[config.mk]
export PLATFORM = asap7
export DESIGN_NAME = display_arbiter_flat
export DESIGN_NICKNAME = d
export VERILOG_FILES = /design/src/rtl/display_arbiter_if.sv /design/src/rtl/display_arbiter.sv /design/src/flat_wrapper.sv
export SDC_FILE = /design/constraint.sdc
export NUM_CORES = 1
export LEC_CHECK = 0
export ABC_AREA = 1
export BUFFER_PORTS_ARGS = -buffer_cell BUFx2_ASAP7_75t_R
export CAP_MARGIN = 20
export CORE_MARGIN = 1
export CORE_UTILIZATION = 52
export CORNER = TC
export CTS_CLUSTER_SIZE = 20
export DETAILED_ROUTE_END_ITERATION = 8
export MAX_ROUTING_LAYER = M5
export PLACE_DENSITY_LB_ADDON = 0.25
export SYNTH_ARGS = -nofsm -noshare
export SYNTH_HDL_FRONTEND = slang
export SYNTH_SLANG_ARGS = --single-unit
[constraint.sdc]
# times in ps, capacitances in fF
create_clock -name clk -period 315 [get_ports clk]
set_input_delay 63 -clock clk [delete_from_list [all_inputs] [get_ports clk]]
set_output_delay 63 -clock clk [all_outputs]
set_load 0.5 [all_outputs]
[src/rtl/display_arbiter_if.sv]
//------------------------------------------------------------------------------
// display_arbiter_if : requester-side bundle and display pins of the arbiter.
// Revision: 1.0
//------------------------------------------------------------------------------
`default_nettype none

interface display_arbiter_if;
  logic        encendido;
  logic [2:0]  req;
  logic [27:0] client0_digits;
  logic [27:0] client1_digits;
  logic [27:0] client2_digits;
  logic [2:0]  grant;
  logic        busy;
  logic [6:0]  display_controlador;
  logic [3:0]  enable_display;

  modport master (
    output encendido,
    output req,
    output client0_digits,
    output client1_digits,
    output client2_digits,
    input  grant,
    input  busy,
    input  display_controlador,
    input  enable_display
  );

  modport slave (
    input  encendido,
    input  req,
    input  client0_digits,
    input  client1_digits,
    input  client2_digits,
    output grant,
    output busy,
    output display_controlador,
    output enable_display
  );
endinterface

`default_nettype wire

[src/rtl/display_arbiter.sv]
//------------------------------------------------------------------------------
// display_arbiter : fixed-priority owner of the 4-digit 7-seg display with hold,
// blanking and scan multiplexing. Option macro: DISPLAY_ARB_ALERT_PREEMPT_EN.
// Revision: 1.0
//------------------------------------------------------------------------------
`default_nettype none

module display_arbiter #(
  parameter int SCAN_DIV     = 50000,
  parameter int HOLD_CYCLES  = 1000000,
  parameter int BLANK_CYCLES = 64
) (
  input  wire logic         clk,
  input  wire logic         rst_n,
  display_arbiter_if.slave  bus
);

  localparam int c_SCAN_W  = (SCAN_DIV     > 1) ? $clog2(SCAN_DIV)     : 1;
  localparam int c_HOLD_W  = (HOLD_CYCLES  > 1) ? $clog2(HOLD_CYCLES)  : 1;
  localparam int c_BLANK_W = (BLANK_CYCLES > 1) ? $clog2(BLANK_CYCLES) : 1;

  localparam logic [c_SCAN_W-1:0]  c_SCAN_LAST  = c_SCAN_W'(SCAN_DIV - 1);
  localparam logic [c_HOLD_W-1:0]  c_HOLD_LOAD  = c_HOLD_W'(HOLD_CYCLES - 1);
  localparam logic [c_BLANK_W-1:0] c_BLANK_LAST = c_BLANK_W'(BLANK_CYCLES - 1);

  localparam logic [6:0] c_SEG_OFF = 7'h7F;
  localparam logic [3:0] c_EN_OFF  = 4'hF;

  generate
    if (SCAN_DIV < 1 || HOLD_CYCLES < 1 || BLANK_CYCLES < 1) begin : g_param_check
      $error("display_arbiter: SCAN_DIV, HOLD_CYCLES and BLANK_CYCLES must all be >= 1");
    end
  endgenerate

  typedef enum logic [1:0] {
    S_IDLE   = 2'd0,
    S_GRANT  = 2'd1,
    S_SWITCH = 2'd2
  } state_t;

  state_t                 r_state;
  logic [2:0]             r_grant;
  logic                   r_busy;
  logic [6:0]             r_seg;
  logic [3:0]             r_en;
  logic [1:0]             r_digit;
  logic [c_SCAN_W-1:0]    r_scan_cnt;
  logic [c_HOLD_W-1:0]    r_hold_cnt;
  logic [c_BLANK_W-1:0]   r_blank_cnt;

  logic [2:0]  w_pick;
  logic [2:0]  w_higher;
  logic        w_hold_done;
  logic        w_release;
  logic        w_preempt;
  logic        w_leave;
  logic [27:0] w_owner_digits;
  logic [6:0]  w_owner_seg;

  always_comb begin
    w_pick = 3'b000;
    if (bus.req[2])      w_pick = 3'b100;
    else if (bus.req[1]) w_pick = 3'b010;
    else if (bus.req[0]) w_pick = 3'b001;
  end

  // Mask of clients that outrank the current owner.
  assign w_higher    = bus.req & {r_grant[1] | r_grant[0], r_grant[0], 1'b0};
  assign w_hold_done = (r_hold_cnt == '0);
  assign w_release   = ~|(bus.req & r_grant);

`ifdef DISPLAY_ARB_ALERT_PREEMPT_EN
  assign w_preempt = ((|w_higher) & w_hold_done) | (bus.req[2] & ~r_grant[2]);
`else
  assign w_preempt = (|w_higher) & w_hold_done;
`endif

  assign w_leave = w_release | w_preempt;

  always_comb begin
    w_owner_digits = bus.client0_digits;
    if (r_grant[2])      w_owner_digits = bus.client2_digits;
    else if (r_grant[1]) w_owner_digits = bus.client1_digits;
  end

  always_comb begin
    w_owner_seg = w_owner_digits[6:0];
    case (r_digit)
      2'd0:    w_owner_seg = w_owner_digits[6:0];
      2'd1:    w_owner_seg = w_owner_digits[13:7];
      2'd2:    w_owner_seg = w_owner_digits[20:14];
      default: w_owner_seg = w_owner_digits[27:21];
    endcase
  end

  always_ff @(posedge clk or negedge rst_n) begin
    if (!rst_n) begin
      r_state     <= S_IDLE;
      r_grant     <= 3'b000;
      r_busy      <= 1'b0;
      r_seg       <= c_SEG_OFF;
      r_en        <= c_EN_OFF;
      r_digit     <= 2'd0;
      r_scan_cnt  <= '0;
      r_hold_cnt  <= '0;
      r_blank_cnt <= '0;
    end else if (!bus.encendido) begin
      r_state     <= S_IDLE;
      r_grant     <= 3'b000;
      r_busy      <= 1'b0;
      r_seg       <= c_SEG_OFF;
      r_en        <= c_EN_OFF;
      r_digit     <= 2'd0;
      r_scan_cnt  <= '0;
      r_hold_cnt  <= '0;
      r_blank_cnt <= '0;
    end else begin
      case (r_state)
        S_IDLE: begin
          r_seg <= c_SEG_OFF;
          r_en  <= c_EN_OFF;
          if (|bus.req) begin
            r_state    <= S_GRANT;
            r_grant    <= w_pick;
            r_busy     <= 1'b1;
            r_hold_cnt <= c_HOLD_LOAD;
            r_digit    <= 2'd0;
            r_scan_cnt <= '0;
          end
        end

        S_GRANT: begin
          if (w_leave) begin
            r_state     <= S_SWITCH;
            r_grant     <= 3'b000;
            r_blank_cnt <= '0;
            r_seg       <= c_SEG_OFF;
            r_en        <= c_EN_OFF;
          end else begin
            // Pins lag the digit register by one cycle.
            r_en  <= ~(4'b0001 << r_digit);
            r_seg <= w_owner_seg;
            if (!w_hold_done) begin
              r_hold_cnt <= r_hold_cnt - 1'b1;
            end
            if (r_scan_cnt == c_SCAN_LAST) begin
              r_scan_cnt <= '0;
              r_digit    <= r_digit + 1'b1;
            end else begin
              r_scan_cnt <= r_scan_cnt + 1'b1;
            end
          end
        end

        S_SWITCH: begin
          r_seg <= c_SEG_OFF;
          r_en  <= c_EN_OFF;
          if (r_blank_cnt == c_BLANK_LAST) begin
            if (|bus.req) begin
              r_state    <= S_GRANT;
              r_grant    <= w_pick;
              r_hold_cnt <= c_HOLD_LOAD;
              r_digit    <= 2'd0;
              r_scan_cnt <= '0;
            end else begin
              r_state <= S_IDLE;
              r_busy  <= 1'b0;
            end
          end else begin
            r_blank_cnt <= r_blank_cnt + 1'b1;
          end
        end

        default: begin
          r_state <= S_IDLE;
          r_grant <= 3'b000;
          r_busy  <= 1'b0;
          r_seg   <= c_SEG_OFF;
          r_en    <= c_EN_OFF;
        end
      endcase
    end
  end

  assign bus.grant               = r_grant;
  assign bus.busy                = r_busy;
  assign bus.display_controlador = r_seg;
  assign bus.enable_display      = r_en;

endmodule

`default_nettype wire

[src/flat_wrapper.sv]
// flat-port wrapper written by rule: the top's interface ports become plain ports
module display_arbiter_flat 
#(
  parameter int SCAN_DIV     = 50000,
  parameter int HOLD_CYCLES  = 1000000,
  parameter int BLANK_CYCLES = 64
)
  (clk, rst_n, bus_encendido, bus_req, bus_client0_digits, bus_client1_digits, bus_client2_digits, bus_grant, bus_busy, bus_display_controlador, bus_enable_display);
  display_arbiter_if bus_i ();
  input  wire logic clk;
  input  wire logic rst_n;
  input wire logic [$bits(bus_i.encendido)-1:0] bus_encendido;
  input wire logic [$bits(bus_i.req)-1:0] bus_req;
  input wire logic [$bits(bus_i.client0_digits)-1:0] bus_client0_digits;
  input wire logic [$bits(bus_i.client1_digits)-1:0] bus_client1_digits;
  input wire logic [$bits(bus_i.client2_digits)-1:0] bus_client2_digits;
  output wire logic [$bits(bus_i.grant)-1:0] bus_grant;
  output wire logic [$bits(bus_i.busy)-1:0] bus_busy;
  output wire logic [$bits(bus_i.display_controlador)-1:0] bus_display_controlador;
  output wire logic [$bits(bus_i.enable_display)-1:0] bus_enable_display;
  assign bus_i.encendido = bus_encendido;
  assign bus_i.req = bus_req;
  assign bus_i.client0_digits = bus_client0_digits;
  assign bus_i.client1_digits = bus_client1_digits;
  assign bus_i.client2_digits = bus_client2_digits;
  assign bus_grant = bus_i.grant;
  assign bus_busy = bus_i.busy;
  assign bus_display_controlador = bus_i.display_controlador;
  assign bus_enable_display = bus_i.enable_display;
  display_arbiter #(.SCAN_DIV(SCAN_DIV), .HOLD_CYCLES(HOLD_CYCLES), .BLANK_CYCLES(BLANK_CYCLES)) u_core (.clk(clk), .rst_n(rst_n), .bus(bus_i));
endmodule
[asap7_excerpts/config.mk]
# From asap7/config.mk (excerpt)
# A value set with ?= is a default, which the design's own settings replace.
export DONT_USE_CELLS          = *x1p*_ASAP7* *xp*_ASAP7*
export DONT_USE_CELLS          += SDF* ICG*
export PLACE_DENSITY ?= 0.60
export MIN_ROUTING_LAYER       ?= M2
export MIN_CLK_ROUTING_LAYER   ?= M4
export MAX_ROUTING_LAYER       ?= M7
[asap7_excerpts/tech.lef]
# From asap7/lef/asap7_tech_1x_201209.lef (excerpt)
LAYER M2
  TYPE ROUTING ;
  DIRECTION HORIZONTAL ;
  WIDTH 0.018 ;
  PITCH 0.045 0.036 ;
END M2
LAYER M3
  TYPE ROUTING ;
  DIRECTION VERTICAL ;
  PITCH 0.036 ;
  WIDTH 0.018 ;
END M3
LAYER M4
  TYPE ROUTING ;
  DIRECTION HORIZONTAL ;
  PITCH 0.048 ;
  WIDTH 0.024 ;
END M4
LAYER M5
  TYPE ROUTING ;
  DIRECTION VERTICAL ;
  PITCH 0.048 ;
  WIDTH 0.024 ;
END M5
LAYER M6
  TYPE ROUTING ;
  DIRECTION HORIZONTAL ;
  PITCH 0.064 ;
  WIDTH 0.032 ;
END M6
LAYER M7
  TYPE ROUTING ;
  DIRECTION VERTICAL ;
  PITCH 0.064 ;
  WIDTH 0.032 ;
  TYPE ROUTING ;
  DIRECTION VERTICAL ;
END M7
# From asap7/lef/asap7sc7p5t_28_R_1x_220121a.lef (excerpt)
SITE asap7sc7p5t
  CLASS CORE ;
  SIZE 0.054 BY 0.270 ;
END asap7sc7p5t
[asap7_excerpts/setRC.tcl]
# From asap7/setRC.tcl (excerpt)
# kohm/um and fF/um, for estimates until the routed wires are extracted.
set_layer_rc -layer M2 -resistance 4.62311E-02 -capacitance 1.84542E-01
set_layer_rc -layer M3 -resistance 3.63251E-02 -capacitance 1.53955E-01
set_layer_rc -layer M4 -resistance 2.03083E-02 -capacitance 1.89434E-01
set_layer_rc -layer M5 -resistance 1.93005E-02 -capacitance 1.71593E-01
set_layer_rc -layer M6 -resistance 1.18619E-02 -capacitance 1.76146E-01
set_layer_rc -layer M7 -resistance 1.25311E-02 -capacitance 1.47030E-01
set_wire_rc -signal -resistance 3.23151E-02 -capacitance 1.73323E-01
set_wire_rc -clock -resistance 5.13971E-02 -capacitance 1.44549E-01
[asap7_excerpts/cells.lib]
/* Parts of the Liberty data used for synthesis and timing (excerpt, values as in the source). It
   holds, for a selection of cell families, the type with the most total area after synthesis of the
   first run. Some cells of the worst setup path after layout of the first run are included. Delay
   tables are given for some arcs of that path, cut to the rows and columns near its slews and
   loads. Further tables are examples, with their first few index points only. Units and nominal
   conditions, the same in each file, are given once. Everything else is left out. */
/* asap7/lib/NLDM/asap7sc7p5t_AO_RVT_TT_nldm_211120.lib.gz */
library (asap7sc7p5t_AO_RVT_TT_nldm_211120) {
  delay_model : table_lookup;
  capacitive_load_unit (1,ff);
  leakage_power_unit : "1pW";
  time_unit : "1ps";
  voltage_unit : "1V";
  nom_temperature : 25;
  nom_voltage : 0.7;
  operating_conditions (PVT_0P7V_25C) {
    process : 1;
    temperature : 25;
    voltage : 0.7;
  }
  cell (AOI21x1_ASAP7_75t_R) {
    area : 0.11664;
    leakage_power () {
      value : 126.959;
    }
    pin (Y) {
      direction : output;
      function : "(!A1 * !B) + (!A2 * !B)";
      max_capacitance : 23.04;
    }
    pin (A1) {
      direction : input;
      capacitance : 1.11252;
    }
    pin (A2) {
      direction : input;
      capacitance : 0.963289;
    }
    pin (B) {
      direction : input;
      capacitance : 1.13437;
    }
  }
}
/* asap7/lib/NLDM/asap7sc7p5t_INVBUF_RVT_TT_nldm_220122.lib.gz */
library (asap7sc7p5t_INVBUF_RVT_TT_nldm_211120) {
  lu_table_template (delay_template_7x7_x1) {
    variable_1 : input_net_transition;
    variable_2 : total_output_net_capacitance;
  }
  cell (BUFx10_ASAP7_75t_R) {
    area : 0.20412;
    pin (Y) {
      direction : output;
      function : "A";
      max_capacitance : 368.64;
      timing () {
        related_pin : "A";
        timing_sense : positive_unate;
        timing_type : combinational;
        cell_rise (delay_template_7x7_x1) {
          index_1 ("20, 40");
          index_2 ("11.52, 23.04, 46.08, 92.16");
          values ( \
            "28.1147, 33.5254, 43.3769, 62.5371", \
            "34.4001, 39.7424, 49.6565, 68.8049" \
          );
        }
      }
    }
    pin (A) {
      direction : input;
      capacitance : 1.20694;
    }
  }
}
/* asap7/lib/NLDM/asap7sc7p5t_OA_RVT_TT_nldm_211120.lib.gz */
library (asap7sc7p5t_OA_RVT_TT_nldm_211120) {
  cell (OAI21x1_ASAP7_75t_R) {
    area : 0.11664;
    leakage_power () {
      value : 140.085;
    }
    pin (Y) {
      direction : output;
      function : "(!A1 * !A2) + (!B)";
      max_capacitance : 46.08;
    }
    pin (A1) {
      direction : input;
      capacitance : 1.1124;
    }
    pin (A2) {
      direction : input;
      capacitance : 0.952497;
    }
    pin (B) {
      direction : input;
      capacitance : 1.25069;
    }
  }
}
/* asap7/lib/NLDM/asap7sc7p5t_SEQ_RVT_TT_nldm_220123.lib */
library (asap7sc7p5t_SEQ_RVT_TT_nldm_220123) {
  lu_table_template (delay_template_7x7) {
    variable_1 : input_net_transition;
    variable_2 : total_output_net_capacitance;
  }
  power_lut_template (passive_power_template_7x1) {
    variable_1 : input_transition_time;
  }
  cell (DFFASRHQNx1_ASAP7_75t_R) {
    area : 0.37908;
    leakage_power () {
      value : 288.555;
    }
    pin (QN) {
      direction : output;
      function : "IQN";
      max_capacitance : 46.08;
      timing () {
        related_pin : "CLK";
        timing_sense : non_unate;
        timing_type : rising_edge;
        cell_rise (delay_template_7x7) {
          index_1 ("10, 20, 40");
          index_2 ("2.88, 5.76");
          values ( \
            "66.7304, 80.8384", \
            "70.0939, 84.197", \
            "75.668, 89.7751" \
          );
        }
      }
    }
    pin (CLK) {
      direction : input;
      capacitance : 0.462899;
      internal_power () {
        when : "(!D * !RESETN * !SETN * !QN)";
        rise_power (passive_power_template_7x1) {
          index_1 ("5, 10, 20");
          values ( \
            "0.267014, 0.264108, 0.259228" \
          );
        }
      }
    }
    pin (D) {
      direction : input;
      capacitance : 0.561679;
    }
    pin (RESETN) {
      direction : input;
      capacitance : 0.73979;
    }
    pin (SETN) {
      direction : input;
      capacitance : 1.07945;
    }
    ff (IQN,IQNN) {
      clear : "!SETN";
      clocked_on : "CLK";
      next_state : "!D";
      preset : "!RESETN";
    }
  }
}
/* asap7/lib/NLDM/asap7sc7p5t_SIMPLE_RVT_TT_nldm_211120.lib.gz */
library (asap7sc7p5t_SIMPLE_RVT_TT_nldm_211120) {
  lu_table_template (delay_template_7x7_x1) {
    variable_1 : input_net_transition;
    variable_2 : total_output_net_capacitance;
  }
  cell (NAND2x1_ASAP7_75t_R) {
    area : 0.08748;
    leakage_power () {
      value : 91.2355;
    }
    pin (Y) {
      direction : output;
      function : "(!A) + (!B)";
      max_capacitance : 46.08;
    }
    pin (A) {
      direction : input;
      capacitance : 0.990183;
    }
    pin (B) {
      direction : input;
      capacitance : 0.990331;
    }
  }
  cell (NAND2x2_ASAP7_75t_R) {
    area : 0.1458;
    pin (Y) {
      direction : output;
      function : "(!A) + (!B)";
      max_capacitance : 92.16;
      timing () {
        related_pin : "B";
        timing_sense : negative_unate;
        timing_type : combinational;
        cell_fall (delay_template_7x7_x1) {
          index_1 ("40, 80");
          index_2 ("1.44, 2.88");
          values ( \
            "13.0418, 17.0663", \
            "16.1875, 21.5632" \
          );
        }
      }
    }
    pin (A) {
      direction : input;
      capacitance : 1.92205;
    }
    pin (B) {
      direction : input;
      capacitance : 2.03952;
    }
  }
  cell (NOR2x1_ASAP7_75t_R) {
    area : 0.08748;
    leakage_power () {
      value : 82.0628;
    }
    pin (Y) {
      direction : output;
      function : "(!A * !B)";
      max_capacitance : 46.08;
      timing () {
        related_pin : "A";
        timing_sense : negative_unate;
        timing_type : combinational;
        cell_rise (delay_template_7x7_x1) {
          index_1 ("5, 10, 20");
          index_2 ("2.88, 5.76");
          values ( \
            "18.0219, 29.2492", \
            "19.6124, 30.8605", \
            "22.4117, 33.688" \
          );
        }
      }
      timing () {
        related_pin : "B";
        timing_sense : negative_unate;
        timing_type : combinational;
        cell_rise (delay_template_7x7_x1) {
          index_1 ("20, 40");
          index_2 ("0.72, 1.44");
          values ( \
            "12.2779, 15.8252", \
            "15.6756, 20.4139" \
          );
        }
      }
    }
    pin (A) {
      direction : input;
      capacitance : 1.00136;
    }
    pin (B) {
      direction : input;
      capacitance : 1.01718;
    }
  }
  cell (NOR3x1_ASAP7_75t_R) {
    area : 0.16038;
    pin (Y) {
      direction : output;
      function : "(!A * !B * !C)";
      max_capacitance : 46.08;
      timing () {
        related_pin : "B";
        timing_sense : negative_unate;
        timing_type : combinational;
        cell_fall (delay_template_7x7_x1) {
          index_1 ("10, 20, 40");
          index_2 ("0.72, 1.44, 2.88");
          values ( \
            "12.1447, 14.6416, 19.5452", \
            "15.4353, 18.0565, 22.9259", \
            "20.5131, 23.8804, 29.8955" \
          );
        }
      }
    }
    pin (A) {
      direction : input;
      capacitance : 1.31584;
    }
    pin (B) {
      direction : input;
      capacitance : 1.27821;
    }
    pin (C) {
      direction : input;
      capacitance : 1.2352;
    }
  }
  cell (OR4x1_ASAP7_75t_R) {
    area : 0.10206;
    pin (Y) {
      direction : output;
      function : "(A) + (B) + (C) + (D)";
      max_capacitance : 46.08;
      timing () {
        related_pin : "B";
        timing_sense : positive_unate;
        timing_type : combinational;
        cell_fall (delay_template_7x7_x1) {
          index_1 ("5, 10");
          index_2 ("2.88, 5.76");
          values ( \
            "45.0185, 56.0514", \
            "46.0291, 57.0658" \
          );
        }
      }
    }
    pin (A) {
      direction : input;
      capacitance : 0.596175;
    }
    pin (B) {
      direction : input;
      capacitance : 0.551855;
    }
    pin (C) {
      direction : input;
      capacitance : 0.547777;
    }
    pin (D) {
      direction : input;
      capacitance : 0.567232;
    }
  }
}
==> The excerpt's cells in the synthesized netlist of the first run <==
{ "synth_cells_by_type": {"columns": ["cell", "n", "area_um2"], "rows": [
  ["DFFASRHQNx1", 61, 23.124],
  ["OAI21x1", 50, 5.832],
  ["NAND2x1", 60, 5.249],
  ["NOR2x1", 50, 4.374],
  ["AOI21x1", 37, 4.316],
  ["NOR3x1", 21, 3.368],
  ["NAND2x2", 6, 0.875],
  ["OR4x1", 3, 0.306],
  ["other types (23)", 297, 25.952],
  ["all cells", 585, 73.396]
]} }

==> Cell delays on the worst setup path of the routed design of the first run <==
Loads are pin plus wire capacitance. Wire resistance can move a delay away from a plain table lookup.
{ "layout_launch": {"path_kind": "register to register", "launch_clk_at_ps": 60.9} }
{ "layout_path_arcs": {"columns": ["cell", "pins", "edge_in_out", "input_wire_delay_ps", "input_transition_ps", "output_load_fF", "cell_delay_ps", "out_arrival_ps"], "rows": [
  ["DFFASRHQNx1", "CLK -> QN", "rise -> rise", 0.0, 19.9, 3.07, 70.8, 131.8],
  ["NAND2x2", "B -> Y", "rise -> fall", 0.3, 41.5, 1.85, 14.3, 146.3],
  ["NOR2x1", "A -> Y", "fall -> rise", 0.1, 16.5, 3.31, 23.0, 169.5],
  ["NAND2x2", "A -> Y", "rise -> fall", 0.3, 34.4, 4.49, 18.0, 187.7],
  ["BUFx3", "A -> Y", "fall -> fall", 0.2, 21.8, 1.25, 22.3, 210.2],
  ["OR4x1", "B -> Y", "fall -> fall", 0.1, 7.8, 3.18, 46.6, 256.9],
  ["NOR2x2", "B -> Y", "fall -> rise", 0.3, 31.7, 3.05, 19.0, 276.2],
  ["BUFx10", "A -> Y", "rise -> rise", 0.2, 23.4, 28.41, 35.4, 311.8],
  ["NOR3x1", "B -> Y", "rise -> fall", 4.8, 37.3, 1.13, 21.7, 338.3],
  ["NOR2x1", "B -> Y", "fall -> rise", 0.1, 20.5, 0.68, 12.1, 350.5]
]} }
{ "layout_path_end": {"arrival_ps": 350.6, "required_ps": 358.8, "slack_ps": 8.2} }

==> run metrics, run 1 <==
Crit. path cell count=9; Die Area=193 sq um; die width=between 10 and 15 um; critical path's largest stage delay=71 ps; M3 WL=between 800 and 900 um; Synth Area per Inst=0.125 sq um; min Tclk post-route=307 ps; Post-synth ARST share=100%; Starting Density=53.5%; DRT antenna net count=0; worst min-delay path category=in -> async; Tcrit/Tclk final=roughly 100%; Critical Path, Cell by Cell=NAND2x2 > NOR2x1 > NAND2x2 > BUFx3 > OR4x1 > NOR2x2 > BUFx10 > NOR3x1 > NOR2x1; CTS tree=done; Seq/Total Area, Yosys=roughly a third; Crit Path Max Fanout=20; Max VDD drop=3.90 mV; clock edge transition at the registers on the reported setup and hold paths=~20 ps; kind of cell adding the most delay to the critical path=simple AND/OR/NAND/NOR gates; area of the multi-input gates=44.5 sq um; Tot Pwr=between 800 and 900 uW; diode count=0; Slew headroom=40.9%; maximum clock frequency=3260 MHz; Max Buffers Root-to-Sink=2; Switching Fraction=40.6%; Routed WL=1.61 mm; PnR worst setup slack=8.17 ps; Setup crit start kind=flip-flop; Cells after Synth=585; GP Congestion=around 0.63; net switching power=between 300 and 400 uW; Worst Tran Pin Value=roughly 190 ps; FF-to-FF setup slack=roughly 8.2 ps; RSZ-0062 raised after global routing=yes; post-layout util=roughly 67%; unique cell type count in the Yosys netlist=31; final hold violations=0; pin count of the biggest net entering global routing=35; Final HPWL DP=around 1.3 mm; status=finished clean; skew final=~3.7 ps; Total Routing Usage GR=a little over an eighth; number of port buffers=104; global route overflow=0; fill count=between 700 and 800; worst endpoint required time=359 ps; Die Height=around 14 um; Mapped Area=between 70 and 80 sq um; post-DR vias/cell=between 6 and 7; end of the critical path=u_core.r_hold_cnt[5]; sequential power share=28.2%; Via Count=5,895; Placed Cells=between 800 and 900; Setup violations, final=0; #FFs+latches synth=approximately 60; clock group share of total power=22.0%; Max-Cap Viols=0; share of layout cells above drive strength 1=between 30% and 40%; # DRC=0; crit path DAT=around 350 ps; Yosys warning count=1; clock sink count=slightly above 60; Post-Layout Cell Count=883; Setup crit start=u_core.r_hold_cnt[9]; Worst R2R Start=u_core.r_hold_cnt[9]; WS Path Type=reg -> reg; pre-CTS setup slack=-4.77 ps; max-slew violations=0; Sequential Area=between 20 and 25 sq um; worst r2r path cells=9; Routed WL per cell=around 1.8 um; Lkg Pwr=0.0720 uW; Internal=slightly below 500 uW; I/O pins=105; CP max-delay cell=DFFASRHQNx1; Area growth, synth to finish=24.9%; worst skew pair latency=just over 60 ps; Max H-tree Level=3; Buf+Inv Stages, Crit Path=2; M4 wire len=122 um; CTS Buf Count=9; nets@finish=884; wire length on M2=approximately 560 um; CP Capture Type=flip-flop; detailed router's first-iteration violation count=around 80; top_reg_cell synth=DFFASRHQNx1; clock root buffer=BUFx4; Min Hold Slack=roughly 33 ps; Power per Cell Area=9010 mW/mm^2; FP Rows=between 40 and 50; vias in the first global route=approximately 5,700; r2r endpoint=u_core.r_hold_cnt[5]; first-pass GRT wire length=approximately 2.6 mm; core area=approximately 140 sq um; drt pass-1 iters=3; Logic pwr share=49.8%
[power by group through the flow]
stage | Combinational [uW] | Sequential (uW) | Clock, uW
3_3_place_gp | 391 | 237 | 0
6_report | 412 | 233 | 181
4_1_cts | 399 | 233 | 183
2_1_floorplan | 308 | 240 | 0
5_1_grt | 431 | 235 | 190
3_5_place_dp | 397 | 238 | 0
[logic make-up after synthesis]
logic type	synth area share (%)
other	0.0596
flip-flops	31.5
buffers and inverters	7.93
XOR/XNOR	2.84
AO/OA/AOI/OAI	29.4
AND/OR/NAND/NOR	28.3
[flip-flops by register name, indices dropped and copies added (netlist names)]
register	flops
u_core.bus.busy	1
u_core.bus.display_controlador	7
u_core.bus.enable_display	4
u_core.bus.grant	3
u_core.r_blank_cnt	6
u_core.r_digit	2
u_core.r_hold_cnt	20
u_core.r_scan_cnt	16
u_core.r_state	2
[worst register-to-register path: stages, from the launching register on]
cell and delay, ps:
DFFASRHQNx1 71, NAND2x2 15, NOR2x1 23, NAND2x2 18, BUFx3 23, OR4x1 47
NOR2x2 19, BUFx10 36, NOR3x1 27, NOR2x1 12
[metal layers]
layer  track usage (%)  vias up  share of wire, %
M3                21.5      321                51
M6                   -        0                 0
M2                21.6     3193                35
M5                5.18        0               6.5
M1                   -     2287                 -
M7                   -        -                 0
M4                1.97       94               7.6
[worst min path at each step]
stage	end	slack, ps	cells after the start
floorplan	u_core.bus.display_controlador[0]	36	0
finish	u_core.r_scan_cnt[11]	33	1
global placement	u_core.r_blank_cnt[5]	59	1
global route	u_core.r_scan_cnt[8]	34	1
detailed placement	u_core.r_blank_cnt[5]	61	1
CTS	u_core.r_scan_cnt[8]	32	1
[synthesized netlist by cell type (7+ instances only)]
library cell	instances	area (sq um)
OR3x1	13	1.14
DFFASRHQNx1	61	23.1
OR2x2	16	1.40
OA21x2	49	5.00
AOI21x1	37	4.32
OAI21x1	50	5.83
NAND2x1	60	5.25
AND2x2	16	1.40
AND3x1	14	1.22
AOI22x1	13	1.90
NOR2x1	50	4.37
INVx1	79	3.46
AO21x1	34	2.97
XOR2x2	11	1.76
BUFx2	15	1.09
BUFx3	7	0.612
OAI22x1	7	1.02
NOR3x1	21	3.37
[layout make-up]
type | count | area share [%]
Tie cell | 61 | 2.91
Inverter | 83 | 4.05
Multi-Input combinational cell | 416 | 48.6
Tap cell | 86 | 2.73
Clock buffer | 14 | 1.91
Timing Repair Buffer | 162 | 14.6
Sequential cell | 61 | 25.2
[per-stage QoR]
stage	instance area (sq um)	TNS [ps]
final	91.7	0
after global routing	91.7	-7.19
after CTS	90.9	0
after detailed placement	89.0	-46.0
after global placement	89.0	0
after floorplan	76.1	-1.86
[what timing repair did]
item / CTS / global route
resized for setup: 4 / 5
pin swaps: 0 / 1
setup endpoints to repair: 13 / 43
hold buffers: 0 / 0
hold endpoints to repair: 0 / 0
setup buffers: 0 / 5
gates cloned: 0 / 2
[layout by cell type, fill, tap and decap left out, types with 4 or more instances in the layout]
| master | count |
|---|---|
| OAI22x1 | 7 |
| NAND3x1 | 5 |
| OA21x2 | 49 |
| NAND2x1 | 58 |
| NOR3x1 | 21 |
| DFFASRHQNx1 | 61 |
| BUFx4 | 9 |
| NAND2x2 | 8 |
| BUFx6f | 8 |
| AOI21x1 | 37 |
| TIEHIx1 | 61 |
| OR3x1 | 13 |
| AND2x2 | 16 |
| NOR2x1 | 50 |
| AND3x1 | 13 |
| AOI22x1 | 13 |
| BUFx2 | 105 |
| BUFx3 | 47 |
| XOR2x2 | 11 |
| INVx1 | 79 |
| AO21x1 | 34 |
| OAI21x1 | 50 |
| BUFx10 | 4 |
| OR2x2 | 16 |
No activity file was read; power rests on OpenSTA's default activity.
==> run 2, diff against run 1 <==
Settings changed: RECOVER_POWER set to 50.
==> run metrics, run 2 (synthesized netlist as in run 1, its figures left out) <==
first-pass GRT wire length=2.60 mm (unchanged); DRT antenna net count=0 (unchanged); share of layout cells above drive strength 1=35.9% (unchanged); critical path's largest stage delay=71 ps (about the same); commonest non-fill, non-tap cell in the layout=BUFx2; crit path DAT=351 ps (about the same); Lkg Pwr=0.0719 uW (-0.19%); clock root buffer=BUFx4; core area=137 sq um (unchanged); max reg flops=20 (unchanged); diode count=0 (unchanged); worst skew pair latency=61 ps (about the same); fill count=724 (unchanged); largest reg by FF count=u_core.r_hold_cnt; Setup violations, final=0 (unchanged); M4 wire len=128 um (+4.9%); wire length on M2=549 um (-1.4%); most frequent cells in the layout=BUFx2 (106), INVx1 (79), DFFASRHQNx1 (61), TIEHIx1 (61), NAND2x1 (58); Max-Cap Viols=0 (unchanged); maximum clock frequency=3250 MHz (-0.30%); Final HPWL DP=1.26 mm (unchanged); pin count of the biggest net entering global routing=35 (unchanged); Setup crit start kind=flip-flop; GP Congestion=0.634 (unchanged); Routed WL=1.61 mm (+0.25%); Max Buffers Root-to-Sink=2 (unchanged); I/O pins=105 (unchanged); clock sink count=61 (unchanged); Die Height=13.9 um (unchanged); nets@finish=884 (unchanged); Via Count=5,917 (+0.37%); Die Area=193 sq um (unchanged); Routed WL per cell=1.82 um (+0.25%); Slew headroom=42.1% (+1.2 points); Tot Pwr=826 uW (about the same); PnR worst setup slack=7.26 ps (-0.913 ps); Area growth, synth to finish=24.8% (about the same); WS Path Type=reg -> reg; number of port buffers=104 (unchanged); RSZ-0062 raised after global routing=yes; Crit Path Max Fanout=20 (unchanged); global route overflow=0 (unchanged); die width=13.9 um (unchanged); placed cell area=89.0 sq um (unchanged); min Tclk post-route=308 ps (+0.913 ps); pre-CTS setup slack=-4.77 ps (unchanged); CP Capture Type=flip-flop; Starting Density=53.5% (unchanged); drt pass-1 iters=3 (unchanged); Total Routing Usage GR=13.4% (unchanged); # DRC=0 (unchanged); CTS Buf Count=9 (unchanged); skew final=3.50 ps (-0.204 ps); Placed Cells=862 (unchanged); clock edge transition at the registers on the reported setup and hold paths=20 ps (about the same); vias in the first global route=5,731 (unchanged); Min Hold Slack=32.0 ps (-0.925 ps); final hold violations=0 (unchanged); detailed router's first-iteration violation count=81 (unchanged); Max VDD drop=3.91 mV (+0.17%); Tcrit/Tclk final=97.7% (+0.29 points); CP max-delay cell=DFFASRHQNx1; Post-Layout Cell Count=883 (unchanged); CTS tree=done; worst min-delay path category=in -> async; worst endpoint required time=358 ps (about the same); Design Area, Final=91.6 sq um (about the same); Max H-tree Level=3 (unchanged); status=finished clean; Critical Path, Cell by Cell=NAND2x2 > NOR2x1 > NAND2x2 > BUFx3 > OR4x1 > NOR2x2 > BUFx10 > NOR3x1 > NOR2x1; post-DR vias/cell=6.70 (+0.37%); Power per Cell Area=9010 mW/mm^2 (about the same); M3 WL=820 um (+0.12%); Worst Tran Pin Value=185 ps (-3.88 ps); FP Rows=43 (unchanged); max-slew violations=0 (unchanged)
run 2: cell types whose count changed in the layout (fill, tap and decap cells not counted):
cell / delta
BUFx2: +1
BUFx6f: -1
run 2: metrics by stage:
| step | setup TNS (ps) | utilization, % |
|---|---|---|
| after detailed placement | -46.0 | 64.8 |
| after global routing | -7.19 | 66.7 |
| after floorplan | -1.86 | - |
| final | 0 | 66.7 |
| after global placement | 0 | 64.8 |
| after CTS | 0 | 66.2 |
run 2: cell type report:
class,count,area [sq um],share of cell area (%)
clock buffer,14,1.75,1.91
inverter,83,3.72,4.06
multi-input combinational,416,44.5,48.6
sequential,61,23.1,25.2
tap,86,2.51,2.74
tie,61,2.67,2.91
timing repair buffer,162,13.3,14.5
run 2: power by group:
part           leakage (uW)  internal [uW]  total, uW  switching, uW
sequential           0.0101            206        233           27.1
clock               0.00223            102        181           79.7
combinational        0.0596            182        411            229
total                0.0719            490        826            336
run 2: repair_timing:
| item | CTS | global route |
|---|---|---|
| setup buffers | 0 | 5 |
| resized for setup | 4 | 5 |
| pin swaps | 0 | 1 |
| gates cloned | 0 | 2 |
| hold buffers | 0 | 0 |
| endpoints found under the setup margin | 13 | 43 |
run 2: path summary, 6_finish.rpt:
path,startpoint,endpoint,slack (ps),depth (start not counted)
min,rst_n,u_core.r_scan_cnt[11],32,1
max,u_core.r_hold_cnt[9],u_core.r_hold_cnt[10],7,9
max reg2reg,u_core.r_hold_cnt[9],u_core.r_hold_cnt[10],7,9
max in group asynchronous,rst_n,u_core.r_blank_cnt[1],146,2
min in group clk,bus_req[0],u_core.bus.grant[0],42,4
min reg2reg,u_core.r_blank_cnt[5],u_core.r_blank_cnt[5],61,1
run 2: metal layers:
layer	part of all wire (%)	up-vias	track usage, %
M7	0	-	-
M6	0	0	-
M5	6.8	0	5.18
M1	-	2287	-
M2	34	3205	21.6
M4	8.0	92	1.97
M3	51	333	21.5
run 2: worst max-delay path, delay by kind of cell (launching register included):
family | cells | cell delay (ps)
and+or+nand+nor | 7 | 156
DFF | 1 | 71
buffers and inverters | 2 | 58
==> run 3, diff against run 2 <==
Settings changed: ABC_AREA 1 to not set, CORE_UTILIZATION 52 to 51.
Clock period 315 ps to 260 ps, I/O delays scaled along.
==> run metrics, run 3 <==
#FFs+latches synth=61 (unchanged); wire length on M2=565 um (+2.9%); crit path DAT=360 ps (+9 ps); Yosys warning count=1 (unchanged); Setup violations, final=60 (+60); M4 wire len=227 um (+77%); top cells by area, synth=DFFASRHQNx1 (36%), AO21x1 (7.9%), AND2x2 (6.3%), NAND2x1 (4.7%), OA21x2 (3.8%); Logic pwr share=46.5% (-3.3 points); Max Buffers Root-to-Sink=2 (unchanged); diode count=0 (unchanged); post-DR vias/cell=6.93 (+3.4%); worst skew pair latency=63 ps (about the same); worst min-delay path category=in -> async; Internal=590 uW (+20%); area share of the largest cell type after synthesis=36.2% (+4.7 points); Post-synth ARST share=100% (unchanged); Seq/Total Area, Yosys=36.2% (+4.7 points); max reg flops=20 (unchanged); worst r2r path cells=7 (-2); Starting Density=51.9% (-1.6 points); clock group share of total power=27.0% (+5.0 points); most frequent cells in the layout=BUFx2 (109), BUFx3 (102), DFFASRHQNx1 (61), TIEHIx1 (61), AO21x1 (57); worst endpoint required time=304 ps (-55 ps); clock root buffer=BUFx4; first-pass GRT wire length=2.64 mm (+1.6%); Post-Layout Cell Count=857 (-2.9%); max-slew violations=0 (unchanged); Critical Path, Cell by Cell=AND4x2 > NAND2x1 > OR5x2 > BUFx6f > AND2x2 > OR5x1 > AOI22x1; Lkg Pwr=0.0781 uW (+8.8%); Slew headroom=61.4% (+19 points); critical path's largest stage delay=61 ps (-10 ps); number of port buffers=104 (unchanged); Die Area=174 sq um (-9.7%); CTS tree=done; Mapped Area=63.9 sq um (-13%); Max-Cap Viols=0 (unchanged); Setup crit start kind=flip-flop; die width=13.2 um (-5.0%); # DRC=0 (unchanged); final hold violations=0 (unchanged); global route overflow=0 (unchanged); CTS Buf Count=9 (unchanged); Design Area, Final=89.3 sq um (-2.6%); GP Congestion=0.650 (+2.7%); Buf+Inv Stages, Crit Path=1 (-1); top_reg_cell synth=DFFASRHQNx1; Power per Cell Area=10,000 mW/mm^2 (+11%); cell taking the most area after synthesis=DFFASRHQNx1; min Tclk post-route=317 ps (+8.87 ps); Cells after Synth=495 (-15%); Routed WL per cell=1.88 um (+3.3%); commonest non-fill, non-tap cell in the layout=BUFx2; net switching power=306 uW (-8.9%); r2r endpoint=u_core.r_blank_cnt[3]; Routed WL=1.61 mm (+0.25%); Total Routing Usage GR=15.0% (+1.6 points); top cells by count, synth=DFFASRHQNx1 (61), AO21x1 (58), INVx1 (47); Worst R2R Start=u_core.r_hold_cnt[3]; kind of cell adding the most delay to the critical path=simple AND/OR/NAND/NOR gates; skew final=4.62 ps (+1.12 ps); FP Rows=41 (-4.7%); Tcrit/Tclk final=122% (+24 points); sequential power share=26.6% (-1.6 points); maximum clock frequency=3160 MHz (-2.8%); clock sink count=61 (unchanged); FF-to-FF setup slack=-57 ps (-64 ps); Via Count=5,936 (+0.32%); CP max-delay cell=DFFASRHQNx1; PnR worst setup slack=-56.6 ps (-63.9 ps); Max H-tree Level=3 (unchanged); drt pass-1 iters=4 (+1); Placed Cells=820 (-4.9%); Switching Fraction=34.1% (-6.5 points); Max VDD drop=6.12 mV (+57%); CP Capture Type=flip-flop; RSZ-0062 raised after global routing=yes; placed cell area=84.4 sq um (-5.1%); DRT antenna net count=0 (unchanged); Synth Area per Inst=0.129 sq um (+2.9%); most common cell in the netlist=DFFASRHQNx1; largest reg by FF count=u_core.r_hold_cnt; Worst Tran Pin Value=124 ps (-61.6 ps); I/O pins=105 (unchanged); Final HPWL DP=1.23 mm (-2.1%); core area=123 sq um (-10%); Area growth, synth to finish=39.7%; pin count of the biggest net entering global routing=29 (-17%); failing checks=setup timing; clock edge transition at the registers on the reported setup and hold paths=22 ps (+2 ps); detailed router's first-iteration violation count=124 (+53%); WS Path Type=reg -> reg; Crit Path Max Fanout=6 (-70%); share of layout cells above drive strength 1=48.6% (+13 points); vias in the first global route=5,668 (-1.1%); nets@finish=860 (-2.7%); status=finished, violations left; unique cell type count in the Yosys netlist=35 (+13%); M3 WL=789 um (-3.8%); Die Height=13.2 um (-5.0%)
run 3: cell count changes after synthesis, sizes merged, moves of 13 or more:
cell | previous run | this run
OA21 | 49 | 24
NOR3 | 21 | 0
OR3 | 13 | 26
AOI21 | 37 | 9
INV | 83 | 47
AND2 | 16 | 46
NAND2 | 66 | 36
OA211 | 0 | 16
NOR2 | 53 | 16
OAI21 | 50 | 21
AO21 | 34 | 59
run 3: worst max-delay path by stage:
| stage | start | to | slack [ps] | cells after the start |
|---|---|---|---|---|
| 2_1_floorplan | u_core.r_hold_cnt[9] | u_core.r_blank_cnt[5] | -70 | 7 |
| 3_3_place_gp | u_core.r_blank_cnt[3] | u_core.r_scan_cnt[3] | -54 | 7 |
| 3_5_place_dp | u_core.r_hold_cnt[12] | u_core.r_scan_cnt[15] | -58 | 7 |
| 4_1_cts | u_core.r_hold_cnt[4] | u_core.r_blank_cnt[1] | -52 | 8 |
| 5_1_grt | u_core.r_hold_cnt[4] | u_core.r_blank_cnt[3] | -63 | 7 |
| 6_report | u_core.r_hold_cnt[3] | u_core.r_blank_cnt[3] | -57 | 7 |
run 3: kinds of logic after synthesis:
| logic type | count (synthesis) | share of synthesized area, % |
|---|---|---|
| AND/OR/NAND/NOR | 187 | 27.0 |
| buffers and inverters | 75 | 6.60 |
| flip-flops | 61 | 36.2 |
| other | 1 | 0.0685 |
| AO/OA/AOI/OAI | 171 | 30.2 |
run 3: layout make-up:
class | instances | area (sq um)
clock inverters | 1 | 0.0875
multi-input cells | 360 | 37.3
fillers | 651 | 33.9
well taps | 82 | 2.39
clock buffers | 15 | 1.95
inverters | 47 | 2.06
repair buffers | 230 | 19.7
tie cells | 61 | 2.67
flip-flops and latches | 61 | 23.1
run 3: routing by layer:
layer / part of all wire (%) / track usage [%] / up-vias
M7: 0 / - / -
M6: 0 / - / 0
M5: 1.9 / 2.91 / 0
M4: 14 / 4.66 / 42
M3: 49 / 23.0 / 486
M2: 35 / 25.9 / 3123
M1: - / - / 2285
run 3: metrics by stage:
step                util, %  setup TNS, ps  hold slack (ps)  total power [uW]  worst slack [ps]
floorplan                 -          -3088             25.3               507             -69.7
global placement       68.6          -2516             59.7               619             -54.0
detailed placement     68.6          -2633             60.2               624             -57.6
CTS                    72.0          -2281             12.9               888             -52.2
global route           72.5          -2859             9.34               926             -62.6
finish                 72.5          -2552             11.4               896             -56.6
run 3: worst reg2reg max path: cells and delay by family (launching register included):
kind,cells,stage delay [ps]
AO/OA/AOI/OAI,1,17
flip-flops,1,61
AND/OR/NAND/NOR,5,196
buffers and inverters,1,25
run 3: repair_timing:
action,in CTS,in global routing
endpoints found under the setup margin,60,60
hold buffers,1,0
setup buffers,11,9
cloned,3,0
endpoints found under the hold margin,4,0
pin swaps,21,16
resized for setup,19,3
run 3: power groups by stage:
stage	Clock [uW]	Combinational (uW)	Sequential [uW]
2_1_floorplan	0	251	256
3_3_place_gp	0	375	244
3_5_place_dp	0	379	245
4_1_cts	243	406	238
5_1_grt	253	433	239
6_report	242	416	238
